==> config.mk <==
export PLATFORM = ihp-sg13g2
export DESIGN_NAME = fetch_sequencer
export DESIGN_NICKNAME = d
export VERILOG_FILES = /design/src/rtl/fetch_sequencer.sv
export SDC_FILE = /design/constraint.sdc
export NUM_CORES = 1
export LEC_CHECK = 0
export ABC_AREA = 1
export BUFFER_PORTS_ARGS = -buffer_cell sg13g2_buf_2
export CAP_MARGIN = 20
export CORE_UTILIZATION = 40
export CTS_BUF_LIST = sg13g2_buf_8
export CTS_CLUSTER_SIZE = 8
export DETAILED_ROUTE_END_ITERATION = 12
export PLACE_DENSITY = 0.65
export SYNTH_ARGS = -nofsm -noshare
export SYNTH_HDL_FRONTEND = slang
export SYNTH_SLANG_ARGS = --single-unit
==> constraint.sdc <==
create_clock -name clk -period 1.06 [get_ports clk]
set_input_delay 0.106 -clock clk [delete_from_list [all_inputs] [get_ports clk]]
set_output_delay 0.106 -clock clk [all_outputs]
set_load 0.02 [all_outputs]
==> src/rtl/fetch_sequencer.sv <==
// Fetch path sequencer: owns the PC, issues req/ack reads, hands instructions to decode.
// Optional FETCH_COUNT_EN adds a saturating delivered-instruction counter (fetch_count).
module fetch_sequencer #(
    parameter int              ADDR_W      = 8,
    parameter int              DATA_W      = 8,
    parameter logic [ADDR_W-1:0] RESET_PC  = '0,
    parameter logic [3:0]      HALT_OPCODE = 4'hF
) (
    input  logic              clk,
    input  logic              reset,
    input  logic              start,
    input  logic              stall,
    input  logic              redirect_valid,
    input  logic [ADDR_W-1:0] redirect_pc,
    output logic              mem_req,
    output logic [ADDR_W-1:0] mem_addr,
    input  logic              mem_ack,
    input  logic [DATA_W-1:0] mem_rdata,
    output logic              inst_valid,
    output logic [DATA_W-1:0] inst_data,
    output logic [ADDR_W-1:0] inst_pc,
    input  logic              inst_ready,
    output logic [ADDR_W-1:0] pc,
    output logic              halted
`ifdef FETCH_COUNT_EN
    ,
    output logic [15:0]       fetch_count
`endif
);

    typedef enum logic [2:0] {
        S_IDLE,
        S_REQ,
        S_HOLD,
        S_PAUSE,
        S_HALT
    } state_e;

    state_e              state_q;
    logic [ADDR_W-1:0]   pc_q;
    logic [ADDR_W-1:0]   pc_inc_d;
    logic                mem_req_q;
    logic [ADDR_W-1:0]   mem_addr_q;
    logic                inst_valid_q;
    logic [DATA_W-1:0]   inst_data_q;
    logic [ADDR_W-1:0]   inst_pc_q;
    logic                halted_q;
    logic                kill_q;
    logic                hs_d;
    logic                is_halt_d;
    state_e              resume_d;

    assign pc_inc_d  = pc_q + ADDR_W'(1);
    assign is_halt_d = (inst_data_q[DATA_W-1 -: 4] == HALT_OPCODE);
    assign resume_d  = stall ? S_PAUSE : S_REQ;
    // A redirect in HOLD flushes the instruction, so it never counts as delivered.
    assign hs_d      = (state_q == S_HOLD) & inst_valid_q & inst_ready
                     & ~redirect_valid;

    always_ff @(posedge clk or posedge reset) begin
        if (reset) begin
            state_q      <= S_IDLE;
            pc_q         <= RESET_PC;
            mem_req_q    <= 1'b0;
            mem_addr_q   <= '0;
            inst_valid_q <= 1'b0;
            inst_data_q  <= '0;
            inst_pc_q    <= '0;
            halted_q     <= 1'b0;
            kill_q       <= 1'b0;
        end else begin
            unique case (state_q)
                S_IDLE: begin
                    if (redirect_valid) begin
                        pc_q <= redirect_pc;
                    end else if (start) begin
                        if (stall) begin
                            state_q <= S_PAUSE;
                        end else begin
                            state_q    <= S_REQ;
                            mem_req_q  <= 1'b1;
                            mem_addr_q <= pc_q;
                        end
                    end
                end
                S_REQ: begin
                    if (!mem_req_q) begin
                        if (redirect_valid) begin
                            pc_q <= redirect_pc;
                        end else begin
                            mem_req_q  <= 1'b1;
                            mem_addr_q <= pc_q;
                        end
                    end else if (mem_ack) begin
                        mem_req_q <= 1'b0;
                        if (redirect_valid || kill_q) begin
                            kill_q  <= 1'b0;
                            state_q <= resume_d;
                            if (redirect_valid) begin
                                pc_q <= redirect_pc;
                            end
                        end else begin
                            inst_valid_q <= 1'b1;
                            inst_data_q  <= mem_rdata;
                            inst_pc_q    <= mem_addr_q;
                            pc_q         <= pc_inc_d;
                            state_q      <= S_HOLD;
                        end
                    end else if (redirect_valid) begin
                        pc_q   <= redirect_pc;
                        kill_q <= 1'b1;
                    end
                end
                S_HOLD: begin
                    if (redirect_valid) begin
                        inst_valid_q <= 1'b0;
                        pc_q         <= redirect_pc;
                        state_q      <= resume_d;
                    end else if (inst_ready) begin
                        inst_valid_q <= 1'b0;
                        if (is_halt_d) begin
                            state_q  <= S_HALT;
                            halted_q <= 1'b1;
                        end else begin
                            state_q <= resume_d;
                        end
                    end
                end
                S_PAUSE: begin
                    if (redirect_valid) begin
                        pc_q <= redirect_pc;
                    end else if (!stall) begin
                        state_q <= S_REQ;
                    end
                end
                S_HALT: begin
                    if (redirect_valid) begin
                        pc_q     <= redirect_pc;
                        halted_q <= 1'b0;
                        state_q  <= resume_d;
                    end
                end
                default: state_q <= S_IDLE;
            endcase
        end
    end

`ifdef FETCH_COUNT_EN
    logic [15:0] count_q;

    always_ff @(posedge clk or posedge reset) begin
        if (reset) begin
            count_q <= '0;
        end else if (hs_d && count_q != 16'hFFFF) begin
            count_q <= count_q + 16'd1;
        end
    end

    assign fetch_count = count_q;
`else
    logic unused_hs;
    assign unused_hs = hs_d;
`endif

    assign mem_req    = mem_req_q;
    assign mem_addr   = mem_addr_q;
    assign inst_valid = inst_valid_q;
    assign inst_data  = inst_data_q;
    assign inst_pc    = inst_pc_q;
    assign pc         = pc_q;
    assign halted     = halted_q;

endmodule

Yosys cells after proc, flatten, opt, wreduce, memory -nomap -nowiden
Cells that the tools add are included.
- register bits after elaboration: 39
- input bits: 23
- word-level logic and storage cells: 92
- add/sub/neg operators: 1
- equality and inequality tests: 21
- mux-type cells: 45
- bitwise gates (word level): 1
- reduce and logical (&&, ||, !) cells: 15
- operators by type and width (kind ; number):
    two-way mux 8 bit ; 9
    two-way mux 3 bit ; 11
    one-hot mux 8 bit (2 select lines) ; 2
    != test 2 bit (second input constant) ; 14
    two-way mux 1 bit ; 18
    one-hot mux 3 bit (5 select lines) ; 1
    AND reduction 4 bit ; 3
    AND reduction 5 bit ; 2
    nonzero test 2 bit ; 5
    adder 8 x 1 -> 8 bit (second input constant) ; 1
    AND reduction 8 bit ; 1
    == test 3 x 2 -> 1 bit (second input constant) ; 2
    one-hot mux 1 bit (2 select lines) ; 3
    AND reduction 6 bit ; 1
    == test 4 bit (second input constant) ; 1
    OR reduction 4 bit ; 1
    == test 3 x 1 -> 1 bit (second input constant) ; 1
    == test 3 bit (second input constant) ; 1
    logical NOT 3 bit ; 1
    != test 3 bit (second input constant) ; 1
    two-way mux 2 bit ; 1
    != test 2 x 1 -> 1 bit (second input constant) ; 1
    logical OR 1 bit ; 1
    NOT 1 bit ; 1

Depth between registers and ports, before layout
Gate-level depths: netlist of the first run.
- word-level depth: 5
- gate-level depth with buffers: 9
- mapped depth without buffers: 8

Worst setup path before layout of the first run
OpenSTA, ideal clock, no wires.
- path kind: register to register
- start: register mem_req_q (netlist: mem_req)
- end: register inst_pc_q[2] (netlist: inst_pc[2])
- library setup time: 122 ps
- arrival: 901 ps
- path slack: 37 ps
- stages on the path, launching flop included: 5
- path through: dfrbpq_1 -> nand2_1 -> nor3_2 -> buf_8 -> mux2_1
- word-level cells in the longest chain between the ends: 1
- RTL lines (item ; RTL line ; text):
    start: declaration ; 42 ; logic mem_req_q;
    start signal: assignment ; 64 ; mem_req_q <= 1'b0;
    start signal: assignment ; 81 ; mem_req_q <= 1'b1;
    start signal: assignment ; 91 ; mem_req_q <= 1'b1;
    AND reduction 4 bit (no line) ; - ;
    end signal: assignment ; 105 ; inst_pc_q <= mem_addr_q;
    end: declaration ; 46 ; logic [ADDR_W-1:0] inst_pc_q;
Every way passes these cells.
A chain may end at the register's enable or synchronous reset.

Worst setup path in the final report of the first run
- start: register state_q[0]
- end: register state_q[0]
- word-level cells in the longest chain between the ends: 3
- RTL lines (item ; RTL line ; text):
    start: declaration ; 39 ; state_e state_q;
    start signal: assignment ; 98 ; state_q <= resume_d;
    start signal: assignment ; 118 ; state_q <= resume_d;
    start signal: assignment ; 125 ; state_q <= resume_d;
    == test 3 x 2 -> 1 bit, or another cell as far along ; 72 ; unique case (state_q)
    != test 3 bit (no line) or != test 2 bit (tied branches) ; - ;
    AND reduction 8 bit (no line) ; - ;
Several ways; a longest one is shown, not always the timed one.

==> results.sh, run 1 <==
export IMPL_first_global_vias=1720
export IMPL_dr_total_vias=1657
export IMPL_antenna_found_initial=0
export IMPL_ys_warn_count=1
export IMPL_layout_commonest_cell="buf_2"
export IMPL_tap_cell_count=0
export IMPL_p_clk_share_pct=17.7
export IMPL_p_leak_uw=0.281
export IMPL_die_h_um=129
export IMPL_synth_cell_types=28
export IMPL_worstPathArrival_ns=1.05
export IMPL_hold_class="in -> reg"
export IMPL_drive_gt1_share_pct=34.1
export IMPL_clk_pin_slew_ns=0.03
export IMPL_startpoint_type="register"
export IMPL_regArea_um2=1920
export IMPL_rsz0062_at_grt="true"
export IMPL_multiInputGateArea_um2=1360
export IMPL_core_um2=8530
export IMPL_power_switching_uw=1580
export IMPL_slew_viol_final=0
export IMPL_cap_violations=0
export IMPL_worstPathMaxFanout=4
export IMPL_start_util_pct=41.7
export IMPL_criticalPathCategory="reg -> reg"
export IMPL_setup_viol=0
export IMPL_via_per_inst=5.54
export IMPL_routed_wirelength_um=7270
export IMPL_fmax_mhz=984
export IMPL_dr_pass1_iters=4
export IMPL_status="finished clean"
export IMPL_final_min_clock_period_ns=1.02
export IMPL_final_nets=323
export IMPL_post_dp_hpwl_um=5700
export IMPL_fp_dieW_um=129
export IMPL_fin_worst_skew_ns=0.00320
export IMPL_hold_viol=0
export IMPL_port_buffers=57
export IMPL_combinationalPowerShare_pct=30.4
export IMPL_fp_row_count=24
export IMPL_h_tree_depth=3
export IMPL_grt_ovfl_total=0
export IMPL_final_cell_mix="buf_2, dfrbpq_1, nand2_1"
export IMPL_drc_errors=0
export IMPL_syn_area_per_cell_um2=17.4
export IMPL_syn_cell_area_um2=3560
export IMPL_ant_nets=0
export IMPL_cts_buffer_depth=2
export IMPL_fin_crit_sh_pct=95.9
export IMPL_pwr_share_seq_pct=51.9
export IMPL_syn_nets=228
export IMPL_p_total_uw=5680
export IMPL_gp_congestion=0.504
export IMPL_p_int_uw=4110
export IMPL_setup_tns_ns=0
export IMPL_drt_wirelength_per_cell_um=24.3
export IMPL_cts_buffers=9
export IMPL_clock_sinks=39
export IMPL_hold_ws_ns=0.127
export IMPL_peakVddDrop_uv=10100
export IMPL_syn_inst=205
export IMPL_fillers=493
export IMPL_syn_to_final_growth_pct=26.2
export IMPL_tightestPinTransition_ns=0.227
export IMPL_seq_area_frac_synth_pct=53.6
export IMPL_grtUsageTotal_pct=6.16
export IMPL_worstPathRequired_ns=1.10
export IMPL_slew_headroom_pct=91.0
export IMPL_swShare_pct=27.7
export IMPL_cts_root_buf="buf_8"
export IMPL_dieArea_um2=16700
export IMPL_power_density_nw_per_um2=1260
export IMPL_drv_fanout=0
export IMPL_tritoncts="built"
export IMPL_end_kind="register"
export IMPL_synth_seq_cells=39
export IMPL_clk_latency_ns=0.17
export IMPL_io_pins=58
export IMPL_grt_max_degree=9
export IMPL_diodes=0
export IMPL_grt_pass1_wl_um=11000
export IMPL_drtIter0Drc=101
## layer usage
layer,routed length (um),track usage (%),vias to the layer above
Metal1,-,-,899
Metal2,3870,15.4,720
Metal3,3190,9.82,38
Metal4,210,0,0
Metal5,0,0,-
## layout make-up
cell class	count	area share (%)
Multi-Input combinational cell	133	30.2
Clock buffer	9	4.72
Sequential cell	39	42.6
Timing Repair Buffer	91	18.8
Clock inverter	1	0.121
Inverter	26	3.51
## power by group through the flow
stage          combinational, uW  clock, uW  sequential, uW
2_1_floorplan                814          0            3200
3_3_place_gp                1630          0            2950
3_5_place_dp                1650          0            2960
4_1_cts                     1670       1030            2940
5_1_grt                     1900       1090            3000
6_report                    1730       1010            2950
## Yosys cell counts, drive strengths merged
cell type	count	area [um^2]
dfrbpq	39	1910
nand2	32	243
inv	26	158
o21ai	22	200
nor2	17	131
mux2	15	272
a21oi	12	114
nand3	9	81.6
buf	7	154
a22oi	6	65.1
nor3	5	59.9
and2	3	27.2
nand2b	3	27.2
nor2b	3	38.1
xnor2	2	29.0
and3	1	12.7
nand3b	1	12.7
nand4	1	10.9
xor2	1	14.5
## critical path, stage by stage, from the launching register on
cell      delay [ns]
dfrbpq_2        0.20
inv_1           0.06
nand3_1         0.12
inv_1           0.09
nand2b_1        0.10
nor2_2          0.11
nand2b_1        0.11
o21ai_1         0.09
## cell families (layout without fill, tap and decap cells)
logic type,after synthesis,count (layout),share of synthesized area (%)
and+or+nand+nor,75,75,18.1
DFF,39,39,53.6
muxes,15,15,7.64
AOI/OAI and AO/OA,40,40,10.6
xor gates and xnor gates,3,3,1.22
buffers and inverters,33,127,8.76
## flip-flops by register name, indices dropped and copies added (netlist names)
name        count
halted          1
inst_data       8
inst_pc         8
inst_valid      1
kill_q          1
mem_addr        8
mem_req         1
pc              8
state_q         3
## stage by stage
stage / cells / setup WS [ns] / area [um^2] / utilization, %
after floorplan: 205 / 0.0370 / 3560 / -
after CTS: 291 / 0.0122 / 4350 / 51.0
final: 299 / 0.0434 / 4490 / 52.7
after global routing: 299 / -0.0372 / 4490 / 52.7
after detailed placement: 281 / 0.0212 / 4140 / 48.5
after global placement: 281 / 0.0416 / 4140 / 48.5
## worst paths after layout
| check | startpoint | slack [ns] | depth (start not counted) | endpoint |
|---|---|---|---|---|
| worst min-delay path | mem_rdata[0] | 0.13 | 2 | inst_data[0] |
| worst min register to register | halted | 0.29 | 2 | halted |
| max in group asynchronous | reset | 0.52 | 4 | pc[3] |
| worst max-delay path | state_q[0] | 0.04 | 7 | state_q[0] |
| worst max register to register | state_q[0] | 0.04 | 7 | state_q[0] |
| min in group asynchronous | reset | 0.24 | 3 | mem_req |
## timing repair
item | 4_1_cts | 5_1_grt
gates resized for setup | 0 | 20
hold buffers | 0 | 0
setup endpoints to repair | 0 | 35
setup buffers | 0 | 8
Power figures use the tool's default switching activity.
==> run 2, diff against run 1 <==
--- a/config.mk
+++ b/config.mk
@@ -12,6 +12,7 @@
 export CTS_BUF_LIST = sg13g2_buf_8
 export CTS_CLUSTER_SIZE = 8
 export DETAILED_ROUTE_END_ITERATION = 12
+export MAX_ROUTING_LAYER = Metal4
 export PLACE_DENSITY = 0.65
 export SYNTH_ARGS = -nofsm -noshare
 export SYNTH_HDL_FRONTEND = slang
==> run 2 against run 1 <==
Against the previous run: hold slack is essentially flat; critical path depth is the same; count of clock-buffer cells in the layout did not move; flip-flop and latch count unchanged; maximum frequency increased by 0.20%; combinational power is essentially flat; first-iteration DRC count up 12%; highest routed layer unchanged; final area grew 0.16%; clock skew barely moved; die area did not move.
==> results.sh, run 2 (synthesized netlist as in run 1, its figures left out) <==
export IMPL_cts_buffer_depth=2
export IMPL_tightestPinTransition_ns=0.229
export IMPL_gp_congestion=0.624
export IMPL_cp_num_buf_inv=2
export IMPL_setup_tns_ns=0
export IMPL_diodes=0
export IMPL_fin_worst_skew_ns=0.00281
export IMPL_first_global_vias=1739
export IMPL_fp_row_count=24
export IMPL_multiInputGateArea_um2=1360
export IMPL_end_kind="register"
export IMPL_power_switching_uw=1580
export IMPL_dr_wl_metal4_um=207
export IMPL_drc_errors=0
export IMPL_hold_ws_ns=0.127
export IMPL_dr_total_vias=1619
export IMPL_fmax_mhz=986
export IMPL_combinationalPowerShare_pct=30.5
export IMPL_start_util_pct=41.7
export IMPL_worstPathRequired_ns=1.09
export IMPL_clk_latency_ns=0.17
export IMPL_startpoint_type="register"
export IMPL_hold_viol=0
export IMPL_setup_worst_path_end="state_q[1]"
export IMPL_clk_pin_slew_ns=0.03
export IMPL_reg2reg_from="state_q[0]"
export IMPL_post_dp_hpwl_um=5700
export IMPL_crit_path_cell_trace="inv_1, nand3_1, inv_1, nand2b_1, nor2_2, nor3_2, o21ai_1"
export IMPL_metal2Wirelength_um=3890
export IMPL_pwr_share_seq_pct=51.8
export IMPL_final_cell_mix="buf_2, dfrbpq_1, nand2_1"
export IMPL_swShare_pct=27.7
export IMPL_grtUsageTotal_pct=8.56
export IMPL_fp_dieW_um=129
export IMPL_routed_wirelength_um=7270
export IMPL_final_nets=321
export IMPL_fin_crit_sh_pct=95.7
export IMPL_cp_num_cells=7
export IMPL_cts_buffers=9
export IMPL_syn_to_final_growth_pct=26.4
export IMPL_worstPathMaxFanout=4
export IMPL_whs_path_depth=2
export IMPL_setup_viol=0
export IMPL_dr_pass1_iters=4
export IMPL_r2r_end="state_q[1]"
export IMPL_r2r_cells=7
export IMPL_clock_sinks=39
export IMPL_drtIter0Drc=113
export IMPL_p_clk_share_pct=17.7
export IMPL_dieArea_um2=16700
export IMPL_peakVddDrop_uv=10200
export IMPL_port_buffers=57
export IMPL_regArea_um2=1920
export IMPL_criticalPathCategory="reg -> reg"
export IMPL_grt_max_degree=9
export IMPL_layout_commonest_cell="buf_2"
export IMPL_slew_viol_final=0
export IMPL_status="finished clean"
export IMPL_p_leak_uw=0.282
export IMPL_hold_class="in -> reg"
export IMPL_final_min_clock_period_ns=1.01
export IMPL_reg2reg_slack_ns=0.05
export IMPL_antenna_found_initial=0
export IMPL_io_pins=58
export IMPL_drive_gt1_share_pct=34.0
export IMPL_cp_startpoint="state_q[0]"
export IMPL_path_common_cell="inv_1"
export IMPL_p_int_uw=4110
export IMPL_metal3_length_um=3170
export IMPL_core_um2=8530
export IMPL_tap_cell_count=0
export IMPL_slowest_stage="dfrbpq_2"
export IMPL_slowest_delay_ns=0.20
export IMPL_fillers=491
export IMPL_slew_headroom_pct=90.9
export IMPL_drv_fanout=0
export IMPL_worstPathArrival_ns=1.04
export IMPL_ant_nets=0
export IMPL_path_delay_family="simple AND/OR/NAND/NOR gates"
export IMPL_tritoncts="built"
export IMPL_cts_root_buf="buf_8"
export IMPL_die_h_um=129
export IMPL_power_density_nw_per_um2=1260
export IMPL_via_per_inst=5.45
export IMPL_cap_violations=0
export IMPL_grt_pass1_wl_um=11000
export IMPL_drt_wirelength_per_cell_um=24.5
export IMPL_grt_ovfl_total=0
export IMPL_h_tree_depth=3
[run 2: how the worst min path moves through the flow]
stage | start | end | slack [ns]
after floorplan | mem_rdata[3] | inst_data[3] | 0.24
after global placement | halted | halted | 0.28
after detailed placement | halted | halted | 0.28
after CTS | mem_rdata[3] | inst_data[3] | 0.12
after global routing | mem_rdata[0] | inst_data[0] | 0.12
final | mem_rdata[0] | inst_data[0] | 0.13
[run 2: per-layer routing]
| metal | vias to the layer above | global-route usage, % | share of wire [%] |
|---|---|---|---|
| Metal1 | 895 | - | - |
| Metal2 | 687 | 15.2 | 54 |
| Metal3 | 37 | 9.91 | 44 |
| Metal4 | 0 | 0.143 | 2.8 |
| Metal5 | - | - | 0 |
[run 2: area by class of cell]
| cell class | count | area share [%] |
|---|---|---|
| clock inverter | 1 | 0.121 |
| sequential | 39 | 42.6 |
| multi-input combinational | 133 | 30.1 |
| timing repair buffer | 89 | 18.9 |
| clock buffer | 9 | 4.72 |
| inverter | 26 | 3.51 |
[run 2: power by group through the flow]
stage                     logic, uW  clock network (uW)  registers [uW]
final                          1740                1010            2950
after global routing           1910                1090            3000
after CTS                      1670                1030            2940
after detailed placement       1650                   0            2960
after global placement         1630                   0            2950
after floorplan                 814                   0            3200
[run 2: metrics by stage]
step	cells	setup slack, ns	util [%]	power [uW]	area [um^2]
floorplan	205	0.0370	-	4010	3560
global placement	281	0.0416	48.5	4570	4140
detailed placement	281	0.0212	48.5	4610	4140
CTS	291	0.0122	51.0	5630	4350
global route	297	-0.0358	52.7	6000	4500
finish	297	0.0455	52.7	5690	4500
[run 2: worst register-to-register path, delay by kind of cell, from the launching register on]
kind	cells	stage delay (ns)
and+or+nand+nor	4	0.40
DFF	1	0.20
buffers and inverters	2	0.15
AOI/OAI and AO/OA	1	0.12
[run 2: timing repair]
action,CTS,global route
gates resized for setup,0,19
setup buffers,0,6
hold buffers,0,0
setup endpoints to repair,0,35
endpoints found under the hold margin,0,0
